--- config.mk ---
export PLATFORM = ihp-sg13g2
export DESIGN_NAME = fetch_unit
export DESIGN_NICKNAME = d
export VERILOG_FILES = /design/src/rtl/fetch_unit.sv
export SDC_FILE = /design/constraint.sdc
export NUM_CORES = 1
export LEC_CHECK = 0
export BUFFER_PORTS_ARGS = -buffer_cell sg13g2_buf_4
export CAP_MARGIN = 10
export CORE_MARGIN = 20
export CORE_UTILIZATION = 35
export CTS_CLUSTER_SIZE = 4
export DETAILED_ROUTE_END_ITERATION = 8
export GPL_ROUTABILITY_DRIVEN = 0
export SYNTH_ARGS = -nofsm -noshare
export SYNTH_HDL_FRONTEND = slang
export SYNTH_SLANG_ARGS = --single-unit
--- constraint.sdc ---
create_clock -name clk -period 18.37 [get_ports clk]
set_clock_uncertainty 0.2 [all_clocks]
set_input_delay 2.7555 -clock clk [delete_from_list [all_inputs] [get_ports clk]]
set_output_delay 2.7555 -clock clk [all_outputs]
set_load 0.05 [all_outputs]
--- src/rtl/fetch_unit.sv ---
// Instruction fetch stage: PC, single-outstanding imem req/ack, prefetch FIFO to the decoder.
// Optional FETCH_STATS_EN adds stat_fetched / stat_flushed counters.
module fetch_unit #(
   parameter int          DEPTH    = 4,
   parameter logic [31:0] RESET_PC = 32'h0000_0000
) (
   input  logic        clk,
   input  logic        rst,
   output logic        imem_req,
   output logic [31:0] imem_addr,
   input  logic        imem_ack,
   input  logic [31:0] imem_rdata,
   output logic        dec_valid,
   output logic [31:0] dec_instr,
   output logic [31:0] dec_pc,
   input  logic        dec_ready,
   input  logic        redirect,
   input  logic [31:0] redirect_pc
`ifdef FETCH_STATS_EN
   ,
   output logic [31:0] stat_fetched,
   output logic [31:0] stat_flushed
`endif
);

   localparam int AW = $clog2(DEPTH);
   localparam int CW = AW + 1;
   localparam logic [CW-1:0] DEPTH_C = CW'(DEPTH);

   typedef enum logic [1:0] {
      ST_IDLE,
      ST_WAIT,
      ST_DRAIN
   } state_t;

   state_t        state_q, state_d;
   logic [31:0]   pc_q, pc_d;
   logic [31:0]   addr_q, addr_d;
   logic          req_q, req_d;
   logic [31:0]   instr_mem_q [DEPTH];
   logic [31:0]   instr_mem_d [DEPTH];
   logic [31:0]   pc_mem_q [DEPTH];
   logic [31:0]   pc_mem_d [DEPTH];
   logic [AW-1:0] rd_ptr_q, rd_ptr_d;
   logic [AW-1:0] wr_ptr_q, wr_ptr_d;
   logic [CW-1:0] count_q, count_d;

   logic          push;
   logic          pop;
   logic [CW-1:0] occupancy;
   logic          unused_pc_bits;

   assign unused_pc_bits = ^redirect_pc[1:0];

   // Decoder handshake: a word transfers on any edge where dec_valid && dec_ready;
   // dec_valid never depends on dec_ready, and the head holds until it transfers.
   assign dec_valid = (count_q != '0);
   assign dec_instr = instr_mem_q[rd_ptr_q];
   assign dec_pc    = pc_mem_q[rd_ptr_q];
   assign imem_req  = req_q;
   assign imem_addr = addr_q;

   always_comb begin
      push        = (state_q == ST_WAIT) && imem_ack && !redirect;
      pop         = dec_valid && dec_ready;
      occupancy   = count_q + CW'(state_q == ST_WAIT);
      state_d     = state_q;
      pc_d        = pc_q;
      addr_d      = addr_q;
      req_d       = req_q;
      instr_mem_d = instr_mem_q;
      pc_mem_d    = pc_mem_q;
      rd_ptr_d    = rd_ptr_q;
      wr_ptr_d    = wr_ptr_q;
      count_d     = count_q;

      if (redirect) begin
         // Redirect wins: flush, retarget, and mark any outstanding request for discard.
         rd_ptr_d = '0;
         wr_ptr_d = '0;
         count_d  = '0;
         pc_d     = {redirect_pc[31:2], 2'b00};
         if (state_q != ST_IDLE) begin
            if (imem_ack) begin
               state_d = ST_IDLE;
               req_d   = 1'b0;
            end else begin
               state_d = ST_DRAIN;
            end
         end
      end else begin
         if (push) begin
            instr_mem_d[wr_ptr_q] = imem_rdata;
            pc_mem_d[wr_ptr_q]    = pc_q;
            wr_ptr_d              = wr_ptr_q + AW'(1);
            pc_d                  = pc_q + 32'd4;
         end
         if (pop) begin
            rd_ptr_d = rd_ptr_q + AW'(1);
         end
         count_d = count_q + CW'(push) - CW'(pop);

         case (state_q)
            ST_IDLE: begin
               if (occupancy < DEPTH_C) begin
                  state_d = ST_WAIT;
                  req_d   = 1'b1;
                  addr_d  = pc_q;
               end
            end
            ST_WAIT, ST_DRAIN: begin
               if (imem_ack) begin
                  state_d = ST_IDLE;
                  req_d   = 1'b0;
               end
            end
            default: begin
               state_d = ST_IDLE;
               req_d   = 1'b0;
            end
         endcase
      end
   end

   always_ff @(posedge clk or posedge rst) begin
      if (rst) begin
         state_q  <= ST_IDLE;
         pc_q     <= RESET_PC;
         addr_q   <= RESET_PC;
         req_q    <= 1'b0;
         rd_ptr_q <= '0;
         wr_ptr_q <= '0;
         count_q  <= '0;
         for (int i = 0; i < DEPTH; i++) begin
            instr_mem_q[i] <= '0;
            pc_mem_q[i]    <= '0;
         end
      end else begin
         state_q     <= state_d;
         pc_q        <= pc_d;
         addr_q      <= addr_d;
         req_q       <= req_d;
         rd_ptr_q    <= rd_ptr_d;
         wr_ptr_q    <= wr_ptr_d;
         count_q     <= count_d;
         instr_mem_q <= instr_mem_d;
         pc_mem_q    <= pc_mem_d;
      end
   end

`ifdef FETCH_STATS_EN
   logic [31:0] stat_fetched_q, stat_fetched_d;
   logic [31:0] stat_flushed_q, stat_flushed_d;
   logic        discard;

   always_comb begin
      // A head accepted in the redirect cycle counts as consumed, not discarded.
      discard        = (state_q == ST_WAIT) || (count_q != CW'(pop));
      stat_fetched_d = stat_fetched_q + 32'(push);
      stat_flushed_d = stat_flushed_q + 32'(redirect && discard);
   end

   always_ff @(posedge clk or posedge rst) begin
      if (rst) begin
         stat_fetched_q <= '0;
         stat_flushed_q <= '0;
      end else begin
         stat_fetched_q <= stat_fetched_d;
         stat_flushed_q <= stat_flushed_d;
      end
   end

   assign stat_fetched = stat_fetched_q;
   assign stat_flushed = stat_flushed_q;
`endif

endmodule

==> flow_summary.rst, run 1 <==
.. list-table::
   :header-rows: 1

   * - Metric
     - Value
   * - Slew at the pin with the worst max-slew slack
     - 0.9293 ns
   * - Vias per inst
     - 6.627
   * - Setup crit end kind
     - output pin
   * - Maximum clock rate
     - 0.1856 GHz
   * - Floorplan row count
     - 71
   * - Starting density of the core
     - 35.50%
   * - Pins over their fanout limit
     - 1
   * - Share of layout cells above drive strength 1
     - 20.72%
   * - Main synth FF type
     - sg13g2_dfrbpq_1
   * - Number of primary I/O pins
     - 167
   * - Inserted Clock Buffers
     - 97
   * - Growth of design area from synthesis to finish
     - 26.19%
   * - Number of distinct library cells after synthesis
     - 28
   * - Final #Nets
     - 1325
   * - Type of the worst setup path
     - register to output pin
   * - HPWL after detailed placement
     - 35.45 mm
   * - Minimum setup slack among reg-to-reg paths
     - 15.57 ns
   * - Via count of the first global-routing pass
     - 9484
   * - Summed area of non-filler cells in the final layout
     - 0.03266 mm2
   * - Root Buffer
     - sg13g2_buf_8
   * - Crit path launch type
     - register
   * - Die H
     - 312.0 um
   * - Total via count after detailed routing
     - 8317
   * - Global-route wire length before repair
     - 72.78 mm
   * - Cell Chain, Critical Path
     - buf_1 > buf_1 > buf_1 > mux4_1 > buf_4
   * - WHS Path Cells
     - 1
   * - Path type of the worst min-delay path
     - register to register
   * - Detailed-router iteration count before antenna repair
     - 4
   * - Total routing resource utilization after global routing
     - 6.502%
   * - Number of fill cells
     - 3956
   * - Crit path max fanout
     - 8
   * - Mean area per synthesized cell
     - 27.19 um2
   * - Leakage dissipation
     - 2823 nW
   * - Number of buffers between clock root and the deepest sink
     - 3
   * - Endpoint, Worst Hold
     - instr_mem_q[104]$_DFFE_PP0P_
   * - Setup total negative slack
     - 0 ns
   * - Port Buf Inserts
     - 160
   * - DRC violation count after routing
     - 0
   * - Gate count after technology mapping
     - 952
   * - Number of resized instances in the post-cts repair step
     - 0
   * - Critical path required time
     - 15.41 ns
   * - Die Outline Area
     - 0.09732 mm2
   * - Synthesized area
     - 0.02589 mm2
   * - Placeable core region
     - 0.07291 mm2
   * - Count of hold buffers inserted by post-cts repair
     - 0
   * - Unrepaired setup endpoints after global routing
     - no
   * - Die span in x
     - 312.0 um
   * - Bufs and invs on worst path
     - 4
   * - Number of inserted diodes
     - 0
   * - Max-cap violation count
     - 0
   * - Worst path arrival time
     - 2.43 ns
   * - Area post-placement
     - 0.02828 mm2
   * - Worst path max stage delay
     - 0.42 ns
   * - Pre-CTS setup slack
     - 13.00 ns
   * - Count of final max-slew check failures
     - 0
   * - Fin. Hold Viols
     - 0
   * - Post-synthesis sequential area ratio
     - 60.18%
   * - Post-CTS repair timing setup buffer count
     - 0
   * - Number of antenna violations at the first check in global routing
     - 0
   * - Worst vdd ir
     - 1197 uV
   * - Worst path setup slack after routing
     - 12.98 ns
   * - PD cells
     - 82.09 mW/mm2
   * - Clk sink count
     - 318
   * - Tapcells inserted
     - 0
   * - Number of nets still failing antenna checks after routing
     - 0
   * - Share of the clock period used by the worst path
     - 29.33%
   * - Routed WL
     - 48.40 mm
   * - Most used cell along the critical path
     - sg13g2_buf_1
   * - Failing checks
     - fanout limit
   * - Clock tree from TritonCTS
     - built
   * - Dominant delay contributor by cell family on the critical path
     - buffers and inverters
   * - Register-to-Register Path Depth
     - 9
   * - Min Tclk post-route
     - 5.388 ns
   * - FF-to-FF Start
     - state_q[0]$_DFFE_PP0P_
   * - Clock transition at the registers of the reported paths
     - 0.02 ns
   * - Pin count of the biggest net entering global routing
     - 17
   * - Slowest cell on the critical path
     - sg13g2_buf_1
   * - Drt wl/cell
     - 38.57 um
   * - Final setup vio count
     - 0
   * - Worst max-slew margin expressed relative to the limit
     - 62.94%
   * - Yosys warning total
     - 1
   * - GR Overflow Total
     - 0
   * - Crit Reg-Reg Endpoint
     - instr_mem_q[46]$_DFFE_PP0P_
   * - Initial DRC count
     - 300
   * - Startpoint of the worst hold path
     - instr_mem_q[104]$_DFFE_PP0P_
   * - Run status
     - complete, but fails checks
   * - Number of H-tree levels
     - 4
   * - Insertion delay to the later sink of the worst-skew pair
     - 0.40 ns
   * - Number of flip-flops and latches in the synthesized netlist
     - 318
-- cells in the final DEF (no fill, tap or decap), types with 5 or more instances in the layout --
cell / synthesis / routed
sg13g2_buf_1: 50 / 138
sg13g2_nor3_1: 9 / 9
sg13g2_inv_1: 8 / 8
sg13g2_nor4_1: 5 / 5
sg13g2_a21oi_1: 6 / 6
sg13g2_nand4_1: 10 / 10
sg13g2_buf_4: 13 / 160
sg13g2_mux2_1: 279 / 279
sg13g2_nor2_1: 15 / 15
sg13g2_buf_16: 0 / 96
sg13g2_xnor2_1: 10 / 10
sg13g2_o21ai_1: 30 / 30
sg13g2_xor2_1: 26 / 26
sg13g2_nand2_1: 43 / 43
sg13g2_mux4_1: 62 / 62
sg13g2_and2_1: 6 / 6
sg13g2_dfrbpq_1: 318 / 318
sg13g2_nand3_1: 13 / 13
-- cell type report --
type	count	area, um2	share of cell area, %
inverter	8	43.55	0.1333
sequential	318	15580	47.69
clock inverter	1	7.258	0.02222
tie	4	29.03	0.08887
clock buffer	97	4378	13.40
timing repair buffer	298	3324	10.18
multi-input combinational	529	9304	28.48
-- registers in the layout, summed over array words and instances, names as in the netlist --
name and count:
state_q 2, wr_ptr_q 2, imem_addr 30, pc_mem_q 120, pc_q 30, imem_req 1, count_q 3, rd_ptr_q 2
instr_mem_q 128
-- synthesized netlist by cell type (9+ instances only) --
cell             number  area, um2
sg13g2_mux2_1       279       5062
sg13g2_nand4_1       10      108.9
sg13g2_buf_1         50      362.9
sg13g2_buf_4         13      188.7
sg13g2_buf_2         26      235.9
sg13g2_mux4_1        62       2362
sg13g2_nor3_1         9      81.65
sg13g2_xor2_1        26      377.4
sg13g2_nand2_1       43      312.1
sg13g2_nor2_1        15      108.9
sg13g2_nand3_1       13      117.9
sg13g2_o21ai_1       30      272.2
sg13g2_dfrbpq_1     318      15580
sg13g2_xnor2_1       10      145.2
-- worst max-delay path by stage --
stage,from,endpoint,slack [ns],depth (start not counted)
final,rd_ptr_q[0]$_DFFE_PP0P_,dec_instr[25],12.98,5
after global routing,rd_ptr_q[0]$_DFFE_PP0P_,dec_instr[25],12.79,5
after CTS,rd_ptr_q[0]$_DFFE_PP0P_,dec_instr[25],12.89,5
after detailed placement,imem_ack,instr_mem_q[46]$_DFFE_PP0P_,13.00,10
after global placement,imem_ack,instr_mem_q[42]$_DFFE_PP0P_,13.00,10
after floorplan,rst,count_q[0]$_DFF_PP0_,9.85,1
-- logic make-up after synthesis --
| kind of cell | share of synthesized area [%] |
|---|---|
| AO/OA/AOI/OAI | 1.262 |
| other | 0.02804 |
| multiplexers | 28.68 |
| XOR/XNOR | 2.019 |
| buffers and inverters | 3.848 |
| flip-flops | 60.18 |
| AND/OR/NAND/NOR | 3.981 |
-- per-stage QoR --
stage                     util, %  hold WS (ns)  total power, mW  cells
after floorplan                 -       0.09854            1.498    955
after global placement      38.78        0.1077            1.653   1157
after detailed placement    38.78        0.1092            1.657   1157
after CTS                   44.80        0.1120            2.699   1255
after global routing        44.80        0.1183            2.756   1255
final                       44.80        0.1130            2.681   1255
-- power breakdown --
group / switching, mW / internal, mW / total [mW]
clock: 0.276 / 0.760 / 1.04
combinational: 0.264 / 0.250 / 0.514
sequential: 0.0460 / 1.08 / 1.13
total: 0.586 / 2.09 / 2.68
-- per-layer routing --
layer	wire length, um	up-vias	GRT usage, %	part of all wire, %
Metal1	-	4370	-	-
Metal2	24580	3906	14.72	51
Metal4	239	0	0	0.49
Metal3	23580	41	11.56	49
Metal5	0	-	0	0
Power figures use the tool's default switching activity.
==> inputs of run 2 (changes only) <==
==> constraint.sdc (replaced) <==
create_clock -name clk -period 5.3 [get_ports clk]
set_clock_uncertainty 0.2 [all_clocks]
set_input_delay 0.795 -clock clk [delete_from_list [all_inputs] [get_ports clk]]
set_output_delay 0.795 -clock clk [all_outputs]
set_load 0.05 [all_outputs]
==> run 2 against run 1 <==
The run still ends with fanout limit unresolved. Total power rose to 3.5 times the previous value. Via count grew 0.97%. Count of clock-buffer cells in the layout did not move. Die area is the same. Critical endpoint is now dec_instr[19]. Highest routed layer unchanged.
==> flow_summary.rst, run 2 (synthesis gave the netlist of run 1 again) <==
.. list-table::
   :header-rows: 1

   * - Metric
     - Value
   * - Min Tclk post-route
     - 3.232 ns
   * - Non-Filler Instances
     - 1259 (was 1255)
   * - Count of hold buffers inserted by post-cts repair
     - 0 (unchanged)
   * - Area post-placement
     - 0.02831 mm2 (was 0.02828 mm2)
   * - Failing checks
     - fanout limit (unchanged)
   * - DRC violation count after routing
     - 0 (unchanged)
   * - Port Buf Inserts
     - 160 (unchanged)
   * - WHS Path Cells
     - 1 (unchanged)
   * - Post-route total power
     - 9.290 mW (was 2.681 mW)
   * - Total routing resource utilization after global routing
     - 6.623% (was 6.502%)
   * - Finished Core Util
     - 44.84% (was 44.80%)
   * - Worst max-slew margin expressed relative to the limit
     - 60.34% (was 62.94%)
   * - Number of antenna violations at the first check in global routing
     - 0 (unchanged)
   * - Path type of the worst min-delay path
     - register to register (unchanged)
   * - Count of final max-slew check failures
     - 0 (unchanged)
   * - Number of nets still failing antenna checks after routing
     - 0 (unchanged)
   * - Insertion delay to the later sink of the worst-skew pair
     - 0.40 ns (about the same)
   * - Root Buffer
     - sg13g2_buf_8 (unchanged)
   * - Global-route wire length before repair
     - 74.01 mm (was 72.78 mm)
   * - Inserted Clock Buffers
     - 97 (unchanged)
   * - Drt wl/cell
     - 38.84 um (was 38.57 um)
   * - Most frequent standard cell in the layout excluding fill and tap cells
     - sg13g2_dfrbpq_1 (unchanged)
   * - Via count of the first global-routing pass
     - 9687 (was 9484)
   * - Pin count of the biggest net entering global routing
     - 17 (unchanged)
   * - Tapcells inserted
     - 0 (unchanged)
   * - Routed WL
     - 48.90 mm (was 48.40 mm)
   * - Register with the highest flop count
     - instr_mem_q (unchanged)
   * - Clock transition at the registers of the reported paths
     - 0.02 ns (about the same)
   * - Summed area of non-filler cells in the final layout
     - 0.03270 mm2 (was 0.03266 mm2)
   * - HPWL after detailed placement
     - 35.97 mm (was 35.45 mm)
   * - Initial DRC count
     - 250 (was 300)
   * - Crit Reg-Reg Endpoint
     - instr_mem_q[105]$_DFFE_PP0P_ (was instr_mem_q[46]$_DFFE_PP0P_)
   * - Unrepaired setup endpoints after global routing
     - no (unchanged)
   * - Growth of design area from synthesis to finish
     - 26.31% (was 26.19%)
   * - Clock tree from TritonCTS
     - built (unchanged)
   * - Die H
     - 312.0 um (unchanged)
   * - GR Overflow Total
     - 0 (unchanged)
   * - Placeable core region
     - 0.07291 mm2 (unchanged)
   * - Total via count after detailed routing
     - 8398 (was 8317)
   * - Number of placed instances, taps included
     - 1161 (was 1157)
   * - PD cells
     - 284.1 mW/mm2 (was 82.09 mW/mm2)
   * - Number of H-tree levels
     - 4 (unchanged)
   * - Crit path max fanout
     - 8 (unchanged)
   * - Worst Hold Slack
     - 0.1122 ns (was 0.1130 ns)
   * - Post-CTS repair timing setup buffer count
     - 0 (unchanged)
   * - Vias per inst
     - 6.670 (was 6.627)
   * - Most frequent cells in the layout
     - 318 x sg13g2_dfrbpq_1, 279 x sg13g2_mux2_1, 160 x sg13g2_buf_4 (unchanged)
   * - Number of buffers between clock root and the deepest sink
     - 3 (unchanged)
   * - Worst path setup slack after routing
     - 2.068 ns (was 12.98 ns)
   * - Worst vdd ir
     - 3687 uV (was 1197 uV)
   * - Slew at the pin with the worst max-slew slack
     - 0.9943 ns (was 0.9293 ns)
   * - Number of resized instances in the post-cts repair step
     - 0 (unchanged)
   * - Endpoint, Worst Hold
     - pc_mem_q[61]$_DFFE_PP0P_ (was instr_mem_q[104]$_DFFE_PP0P_)
   * - Final #Nets
     - 1329 (was 1325)
   * - Number of primary I/O pins
     - 167 (unchanged)
   * - Clk sink count
     - 318 (unchanged)
   * - Die Outline Area
     - 0.09732 mm2 (unchanged)
   * - Setup total negative slack
     - 0 ns (unchanged)
   * - Type of the worst setup path
     - register to output pin (unchanged)
   * - Register-to-Register Path Depth
     - 5 (was 9)
   * - Starting density of the core
     - 35.50% (unchanged)
   * - Run status
     - complete, but fails checks (unchanged)
   * - Floorplan row count
     - 71 (unchanged)
   * - Number of inserted diodes
     - 0 (unchanged)
   * - Critical path required time
     - 4.30 ns (was 15.41 ns)
   * - Pre-CTS setup slack
     - 2.064 ns (was 13.00 ns)
   * - Share of the clock period used by the worst path
     - 60.99%
   * - Number of flip-flops in the largest register
     - 128 (unchanged)
   * - Setup crit end kind
     - output pin (unchanged)
   * - Max-cap violation count
     - 0 (unchanged)
   * - Detailed-router iteration count before antenna repair
     - 4 (unchanged)
   * - Maximum clock rate
     - 0.3094 GHz
   * - Minimum setup slack among reg-to-reg paths
     - 2.78 ns (was 15.57 ns)
   * - FF-to-FF Start
     - state_q[0]$_DFFE_PP0P_ (unchanged)
   * - Share of layout cells above drive strength 1
     - 20.81% (was 20.72%)
   * - Biggest regs
     - instr_mem_q: 128 flops, pc_mem_q: 120 flops (unchanged)
   * - Final setup vio count
     - 0 (unchanged)
   * - Fin. Hold Viols
     - 0 (unchanged)
   * - Startpoint of the worst hold path
     - pc_mem_q[61]$_DFFE_PP0P_ (was instr_mem_q[104]$_DFFE_PP0P_)
   * - Die span in x
     - 312.0 um (unchanged)
   * - Crit path launch type
     - register (unchanged)
   * - Pins over their fanout limit
     - 1 (unchanged)
   * - Leakage dissipation
     - 2823 nW (about the same)
   * - Worst path arrival time
     - 2.24 ns (was 2.43 ns)
run 2: cell count changes in the layout (fill, tap and decap cells not counted), sizes merged:
cell  change
buf       +4
run 2: critical path: stages, from the launching register on:
cell	delay, ns
sg13g2_dfrbpq_1	0.30
sg13g2_buf_1	0.30
sg13g2_buf_1	0.35
sg13g2_buf_1	0.31
sg13g2_buf_1	0.26
sg13g2_mux4_1	0.19
sg13g2_buf_4	0.12
run 2: power breakdown:
| group | internal, mW | total, mW | switching (mW) |
|---|---|---|---|
| clock network | 2.63 | 3.60 | 0.960 |
| registers | 3.75 | 3.91 | 0.156 |
| logic | 0.867 | 1.79 | 0.918 |
| total | 7.25 | 9.29 | 2.03 |
run 2: layer usage:
metal	vias up	GRT usage, %	routed length, um
Metal1	4383	-	-
Metal2	3973	15.32	25320
Metal3	42	11.52	23370
Metal4	0	0	212
Metal5	-	0	0
run 2: how the worst max path moves through the flow:
stage	start	end	slack [ns]	depth (start not counted)
3_3_place_gp	imem_ack	instr_mem_q[105]$_DFFE_PP0P_	2.09	6
2_1_floorplan	rst	count_q[0]$_DFF_PP0_	1.39	1
4_1_cts	rd_ptr_q[1]$_DFFE_PP0P_	dec_instr[19]	1.96	6
5_1_grt	rd_ptr_q[1]$_DFFE_PP0P_	dec_instr[17]	1.83	6
6_report	rd_ptr_q[1]$_DFFE_PP0P_	dec_instr[19]	2.07	6
3_5_place_dp	imem_ack	instr_mem_q[107]$_DFFE_PP0P_	2.06	6
run 2: cell type report:
class / instances / area, um2
fillers: 3928 / 40220
flip-flops and latches: 318 / 15580
multi-input cells: 529 / 9304
clock buffers: 97 / 4378
repair buffers: 302 / 3355
inverters: 8 / 45.36
tie cells: 4 / 29.03
clock inverters: 1 / 7.258
